==> config.mk <==
export PLATFORM = asap7
export DESIGN_NAME = fetch_decode_elastic_reg
export DESIGN_NICKNAME = d
export VERILOG_FILES = /design/src/rtl/fetch_decode_elastic_reg.sv
export SDC_FILE = /design/constraint.sdc
export NUM_CORES = 2
export LEC_CHECK = 0
export ABC_AREA = 0
export ABC_CLOCK_PERIOD_IN_PS = 330
export BUFFER_PORTS_ARGS = -buffer_cell BUFx4_ASAP7_75t_R
export CAP_MARGIN = 20
export CORE_MARGIN = 1.2
export CORE_UTILIZATION = 35
export CORNER = TC
export DETAILED_ROUTE_END_ITERATION = 6
export SETUP_SLACK_MARGIN = 5.0
export SLEW_MARGIN = 20
export SYNTH_ARGS = -nofsm -noshare
export SYNTH_HDL_FRONTEND = slang
export SYNTH_SLANG_ARGS = --single-unit
==> constraint.sdc <==
# times in ps, capacitances in fF
create_clock -name clk -period 330 [get_ports clk]
set_clock_uncertainty 10 [all_clocks]
set_input_delay 33 -clock clk [delete_from_list [all_inputs] [get_ports clk]]
set_output_delay 33 -clock clk [all_outputs]
set_load 3 [all_outputs]
==> src/rtl/fetch_decode_elastic_reg.sv <==
// Fetch2->Decode elastic pipeline register: main + skid entry, flop-driven ready,
// plus a one-cycle delayed branch-update bundle and a saturating stall counter.
module fetch_decode_elastic_reg #(
  parameter int FETCH_WIDTH = 4,
  parameter int PKT_W       = 97,
  parameter int UPD_W       = 99,
  parameter int CNT_W       = 16
) (
  input  logic                         clk,
  input  logic                         reset,
  input  logic                         flush_i,
  input  logic [FETCH_WIDTH-1:0]       in_valid_i,
  input  logic [FETCH_WIDTH*PKT_W-1:0] in_pkt_i,
  output logic                         in_ready_o,
  output logic [FETCH_WIDTH-1:0]       out_valid_o,
  output logic [FETCH_WIDTH*PKT_W-1:0] out_pkt_o,
  input  logic                         out_ready_i,
  input  logic [UPD_W-1:0]             upd_i,
  input  logic                         upd_en_i,
  output logic [UPD_W-1:0]             upd_o,
  output logic                         upd_en_o,
  output logic [CNT_W-1:0]             stall_cycles_o
);

  localparam int BW = FETCH_WIDTH * PKT_W;

  typedef enum logic [1:0] {EMPTY, ONE, TWO} state_t;

  state_t                 state, state_nxt;
  logic [FETCH_WIDTH-1:0] main_mask, main_mask_nxt, skid_mask, skid_mask_nxt;
  logic [BW-1:0]          main_pkt, main_pkt_nxt, skid_pkt, skid_pkt_nxt;
  logic                   ready_r;
  logic                   main_v;
  logic                   acc;
  logic                   con;
  logic [CNT_W-1:0]       stall_cnt;
  logic [UPD_W-1:0]       upd_p1;
  logic                   upd_en_p1;

  function automatic logic [CNT_W-1:0] sat_inc(input logic [CNT_W-1:0] v);
    return (&v) ? v : v + {{(CNT_W-1){1'b0}}, 1'b1};
  endfunction

  assign main_v = (state != EMPTY);
  assign acc    = (|in_valid_i) & ready_r;
  assign con    = main_v & out_ready_i;

  always_comb begin
    state_nxt     = state;
    main_mask_nxt = main_mask;
    main_pkt_nxt  = main_pkt;
    skid_mask_nxt = skid_mask;
    skid_pkt_nxt  = skid_pkt;
    case (state)
      EMPTY: begin
        if (acc) begin
          main_mask_nxt = in_valid_i;
          main_pkt_nxt  = in_pkt_i;
          state_nxt     = ONE;
        end
      end
      ONE: begin
        if (acc && con) begin
          main_mask_nxt = in_valid_i;
          main_pkt_nxt  = in_pkt_i;
        end else if (acc) begin
          skid_mask_nxt = in_valid_i;
          skid_pkt_nxt  = in_pkt_i;
          state_nxt     = TWO;
        end else if (con) begin
          main_mask_nxt = '0;
          main_pkt_nxt  = '0;
          state_nxt     = EMPTY;
        end
      end
      TWO: begin
        if (con) begin
          main_mask_nxt = skid_mask;
          main_pkt_nxt  = skid_pkt;
          skid_mask_nxt = '0;
          skid_pkt_nxt  = '0;
          state_nxt     = ONE;
        end
      end
      default: begin
        main_mask_nxt = '0;
        main_pkt_nxt  = '0;
        skid_mask_nxt = '0;
        skid_pkt_nxt  = '0;
        state_nxt     = EMPTY;
      end
    endcase
    // Flush discards both entries, including anything offered this cycle.
    if (flush_i) begin
      main_mask_nxt = '0;
      main_pkt_nxt  = '0;
      skid_mask_nxt = '0;
      skid_pkt_nxt  = '0;
      state_nxt     = EMPTY;
    end
  end

  // Buffer stage: ready is registered from the next state so Decode stalls never reach Fetch2.
  always_ff @(posedge clk) begin
    if (reset) begin
      state     <= EMPTY;
      ready_r   <= 1'b1;
      main_mask <= '0;
      main_pkt  <= '0;
      skid_mask <= '0;
      skid_pkt  <= '0;
      stall_cnt <= '0;
    end else begin
      state     <= state_nxt;
      ready_r   <= (state_nxt != TWO);
      main_mask <= main_mask_nxt;
      main_pkt  <= main_pkt_nxt;
      skid_mask <= skid_mask_nxt;
      skid_pkt  <= skid_pkt_nxt;
      if (main_v && !out_ready_i) stall_cnt <= sat_inc(stall_cnt);
    end
  end

  // Update stage: straight one-cycle delay, blind to flush and back-pressure.
  always_ff @(posedge clk) begin
    if (reset) begin
      upd_p1    <= '0;
      upd_en_p1 <= 1'b0;
    end else begin
      upd_p1    <= upd_i;
      upd_en_p1 <= upd_en_i;
    end
  end

  assign in_ready_o     = ready_r;
  assign out_valid_o    = main_v ? main_mask : '0;
  assign out_pkt_o      = main_pkt;
  assign upd_o          = upd_p1;
  assign upd_en_o       = upd_en_p1;
  assign stall_cycles_o = stall_cnt;

endmodule

; ---- Yosys cells after proc, flatten, opt, wreduce, memory -nomap -nowiden
; Cells that the tools add are included.
[classes]
bitwise = 4
n_reduce_logical = 11
n_addsub = 1
n_eq_ne = 9
muxes = 24
[op_table]
columns = operator, n
row1 = 388-bit 2-to-1 mux, 6
row2 = 388-bit case mux with 3 select lines, 2
row3 = 4-bit 2-to-1 mux, 7
row4 = 4-bit case mux with 3 select lines, 2
row5 = "16-bit by 1-bit adder with 16-bit output, second input constant", 1
row6 = 16-bit AND reduction, 1
row7 = 2-bit 2-to-1 mux, 6
row8 = "2-bit != test, second input constant", 5
row9 = 4-bit AND reduction, 2
row10 = "3-bit != test, second input constant", 2
row11 = 2-bit case mux with 3 select lines, 1
row12 = 4-bit OR reduction, 1
row13 = 1-bit bitwise AND, 2
row14 = "2-bit by 1-bit == test with 1-bit output, second input constant", 1
row15 = "2-bit == test, second input constant", 1
row16 = 1-bit logical AND, 2
row17 = 2-bit logical NOT, 1
row18 = 1-bit NOT, 2
row19 = 2-bit AND reduction, 1
row20 = 2-bit nonzero test, 1
row21 = 2-bit OR reduction, 1
row22 = 1-bit logical NOT, 1
[totals]
ff_bits = 903
word_cells = 58
out_inout_bits = 509
input_bits = 496

; ---- Depth between registers and ports, before layout
[logic_depth]
depth_word = 8
mapped_depth = 8
mapped_depth_nobuf = 4

; ---- Worst setup path after synthesis
; No wires, ideal clock.
[synth_path]
path_type = flip-flop to flip-flop
from = register stall_cnt[0], in the netlist stall_cycles_o[0]
to = register stall_cnt[6], in the netlist stall_cycles_o[6]
required_time_ps = 299.9
t_arrival_ps = 261.4
synth_period_minus_slack_ps = 291.5
setup_ps = 20.1
setup_slack_ps = 38.5
n_path_buf = 2
stages_incl_launch_ff = 7
cell_sequence = DFFHQNx1 -> OR5x1 -> BUFx3 -> OR4x1 -> BUFx3 -> NAND2x1 -> OA211x2
[synth_between]
elab_chain_cells = 3
word_cells_on_any_way = 4
classes_between = add/sub (1) / bitwise (1) / reduce/logical (2)
[synth_rtl]
columns = element, line
row1 = start: declaration, 36  ; logic [CNT_W-1:0] stall_cnt;
row2 = start signal: assignment, 120  ; if (main_v && !out_ready_i) stall_cnt <= sat_inc(stall_cnt);
row3 = "parallel branches: the longest is 3 deep, another holds 16-bit by 1-bit adder with 16-bit output", -
; Parallel ways; which one is timed is not known.
; A chain may end at the register's enable or synchronous reset.

; ---- Worst setup path after layout
[layout_path]
from = register state[1]
to = register main_pkt[270], in the netlist out_pkt_o[270]
[layout_between]
elab_chain_cells = 5
word_cells_on_any_way = 13
classes_between = eq/ne (6) / mux (2) / bitwise (1) / reduce/logical (4)
[layout_rtl]
columns = element, line
row1 = start: declaration, 29  ; state_t state, state_nxt;
row2 = start signal: assignment, 114  ; state <= state_nxt;
row3 = 2-bit nonzero test, 44  ; assign main_v = (state != EMPTY);
row4 = 1-bit bitwise AND, 46  ; assign con = main_v & out_ready_i;
row5 = 1-bit logical AND, 63  ; if (acc && con) begin
row6 = 3-bit != test (no source line) / 388-bit 2-to-1 mux (equally long branches), -
row7 = 4-bit AND reduction (no source line) / 388-bit case mux with 3 select lines (equally long branches), -
row8 = end signal: assignment, 117  ; main_pkt <= main_pkt_nxt;
row9 = end: declaration, 31  ; logic [BW-1:0] main_pkt, main_pkt_nxt, skid_pkt, skid_pkt_nxt;
; Parallel ways exist; a longest one is shown, timed or not.

==> metrics.yaml <==
wire_per_inst_um: 2.81
critPathCaptureType: "flip-flop"
dpl.hpwl_mm: 14.2
drt_iter0_markers: 1407
ys_seq_area_share_pct: 43.3
setup_viol: 12
cts_buffers: 51
hold_class: "in -> reg"
slowest_stage: "DFFHQNx3"
syn_to_final_growth_pct: 44.3
final_antenna_net_count: 0
grt_first_pass_wirelength_mm: 30.4
fin_area_um2: 878
timing.rr.start: "state[1]"
vias_per_cell: 7.62
die_w_um: 44.1
core_um2: 1720
finalSetupTns_ps: -43.7
core.rowCount: 153
drv_slew: 0
cts_tree: "built"
max_clock_freq_mhz: 2970
rsz0062_at_grt: "yes"
critPathKind: "reg -> reg"
drive_above_1_share_pct: 54.3
n_antenna_cell: 0
yosysTopAreaCell: "DFFHQNx1"
leakagePower_nw: 886
fill_cells: 8107
routed_wirelength_mm: 22.3
finalCritPeriodShare_pct: 102
yosys-top-cells-area: "DFFHQNx1 (43%), OA211x2 (7.6%), AOI21x1 (7.6%)"
cpPeakStageDelay_ps: 74
cp_num_buf_inv: 3
critPathLaunch: "state[1]"
ys.flop_type: "DFFHQNx1"
io_pins: 1005
synth_top_area_share_pct: 43.3
cp.required_ps: 419
cts.sinks: 903
outcome: "complete, but fails checks"
pre_cts_slack_ps: -36.9
clock_tree.buffer_depth: 3
gr-usage-all-layers_pct: 12.3
violations: "setup timing"
ys_types: 29
port_buffers: 1004
dieArea_um2: 1940
path_cells: "BUFx6f -> BUFx10 -> BUFx16f -> AO32x1 -> OA211x2"
fin_crit_ps: 337
syn_avg_cell_area_um2: 0.124
setup_ws_ps: -6.59
drv_cap: 0
power.density_nw_per_um2: 9090
vias: 60300
syn_nets: 5389
synthArstFlopShare_pct: 0
syn_inst: 4893
hp-start: "in_pkt_i[160]"
syn-cell-area_um2: 608
cp.arrival_ps: 425
grt_overflow_total: 0
placed_area_um2: 711
cts-root-buf: "BUFx8"
ir_drop_mv: 4.92
start_kind: "flip-flop"
place_congestion: 0.601
ys_seq_elements: 903
clk_pin_slew_ps: 22
timing.slew.headroom_pct: 33.1
yosys-top-cells-count: "INVx1 (906), DFFHQNx1 (903), BUFx2 (438), AND3x1 (401), OR3x1 (398)"
grt_start_max_net_pins: 101
finalHoldViolations: 0
h-tree-depth: 2
die_h_um: 44.1
synth.most_common_cell: "INVx1"
path_delay_family: "buffers and inverters"
first_pass_iters: 4
final_nets: 7986
route.detailed.drc: 0
clkLatencyLatePin_ps: 116
yosysWarnings: 1
tightest_slew_ps: 214
cp_max_fo: 65
grt_pass1_vias: 50300
start_util_pct: 35.4
## where the power goes
group	internal (mW)	switching (mW)	leakage, nW
logic	1.02	0.900	651
clock network	1.37	1.25	34.8
registers	3.40	0.0458	201
total	5.78	2.19	886
## registers in the layout, indices dropped and copies added (netlist names)
register and count:
in_ready_o 1, skid_mask 4, upd_o 99, stall_cycles_o 16
state 2, skid_pkt 388, main_mask 4, upd_en_o 1
out_pkt_o 388
## routing by layer
| metal | GRT usage (%) | wire (um) | up-vias |
|---|---|---|---|
| M4 | 4.12 | 3010 | 812 |
| M2 | 28.9 | 7670 | 32300 |
| M3 | 23.6 | 10500 | 5110 |
| M5 | 3.45 | 1040 | 2 |
| M6 | 0 | 4 | 0 |
| M7 | 0 | 0 | - |
| M1 | - | - | 22100 |
## area by class of cell
cell class,instances,area (um^2),area share (%)
Timing Repair Buffer,3083,275,31.4
Multi-Input combinational cell,2544,265,30.1
Sequential cell,903,263,30.0
Inverter,907,39.7,4.53
Clock buffer,79,21.0,2.39
Tap cell,383,11.2,1.27
Clock inverter,16,2.77,0.316
## what timing repair did
item | 4_1_cts | 5_1_grt
endpoints found under the hold margin | 903 | 496
endpoints found under the setup margin | 31 | 565
pin swaps | 3 | 44
cloned | 0 | 12
resized for setup | 24 | 112
hold buffers | 1215 | 602
setup buffers | 2 | 16
## tightest hold or removal path: stages
cell and delay (ps):
BUFx2 15, BUFx4 24, BUFx2 19, AO32x1 23, OA211x2 30
## stage by stage
stage / instances / power [mW] / utilization [%] / hold WS (ps)
detailed placement: 5973 / 5.07 / 41.3 / 49.8
CTS: 7285 / 7.82 / 47.9 / -50.2
floorplan: 4893 / 4.53 / - / 17.7
global route: 7915 / 8.14 / 51.0 / -1.69
finish: 7915 / 7.98 / 51.0 / 6.05
global placement: 5973 / 5.07 / 41.3 / 49.7
## placed cells by master, fill, tap and decap left out, types with 2 or more instances in the layout
cell | synthesis | final
INVx3 | 0 | 8
BUFx4f | 0 | 21
BUFx12f | 0 | 36
INVx1 | 906 | 904
AO21x1 | 12 | 11
OA21x2 | 396 | 396
OAI21x1 | 6 | 6
NAND2x1 | 8 | 7
AND3x1 | 401 | 401
BUFx16f | 0 | 56
CKINVDCx5p33 | 0 | 2
BUFx8 | 0 | 7
BUFx24 | 0 | 9
BUFx2 | 438 | 1821
AO32x1 | 392 | 392
NOR2x1 | 10 | 9
OR3x1 | 398 | 397
BUFx3 | 94 | 99
DFFHQNx1 | 903 | 902
AND2x2 | 103 | 101
INVx2 | 1 | 2
AOI21x1 | 395 | 395
INVx5 | 0 | 2
CKINVDCx11 | 0 | 2
BUFx6f | 6 | 89
AND4x1 | 4 | 4
BUFx10 | 0 | 23
OA211x2 | 397 | 397
OR4x1 | 5 | 4
BUFx4 | 1 | 1001
AND2x4 | 1 | 3
NOR2x2 | 1 | 2
NOR3x1 | 7 | 7
OR2x2 | 2 | 2
AO31x2 | 2 | 2
## final timing paths
kind / end / slack, ps / cells after the start
setup / recovery: out_pkt_o[270] / -7 / 5
hold / removal: out_pkt_o[160] / 6 / 5
setup reg to reg: out_pkt_o[270] / -7 / 5
hold reg to reg: stall_cycles_o[15] / 52 / 1
## cell families after synthesis
group                      after synthesis  synth area share (%)
and+or+nand+nor                        942                  13.7
DFF                                    903                  43.3
AOI/OAI and AO/OA                     1601                  29.7
adders and majority gates                1                0.0216
buffers and inverters                 1446                  13.3
Power figures use the tool's default switching activity.
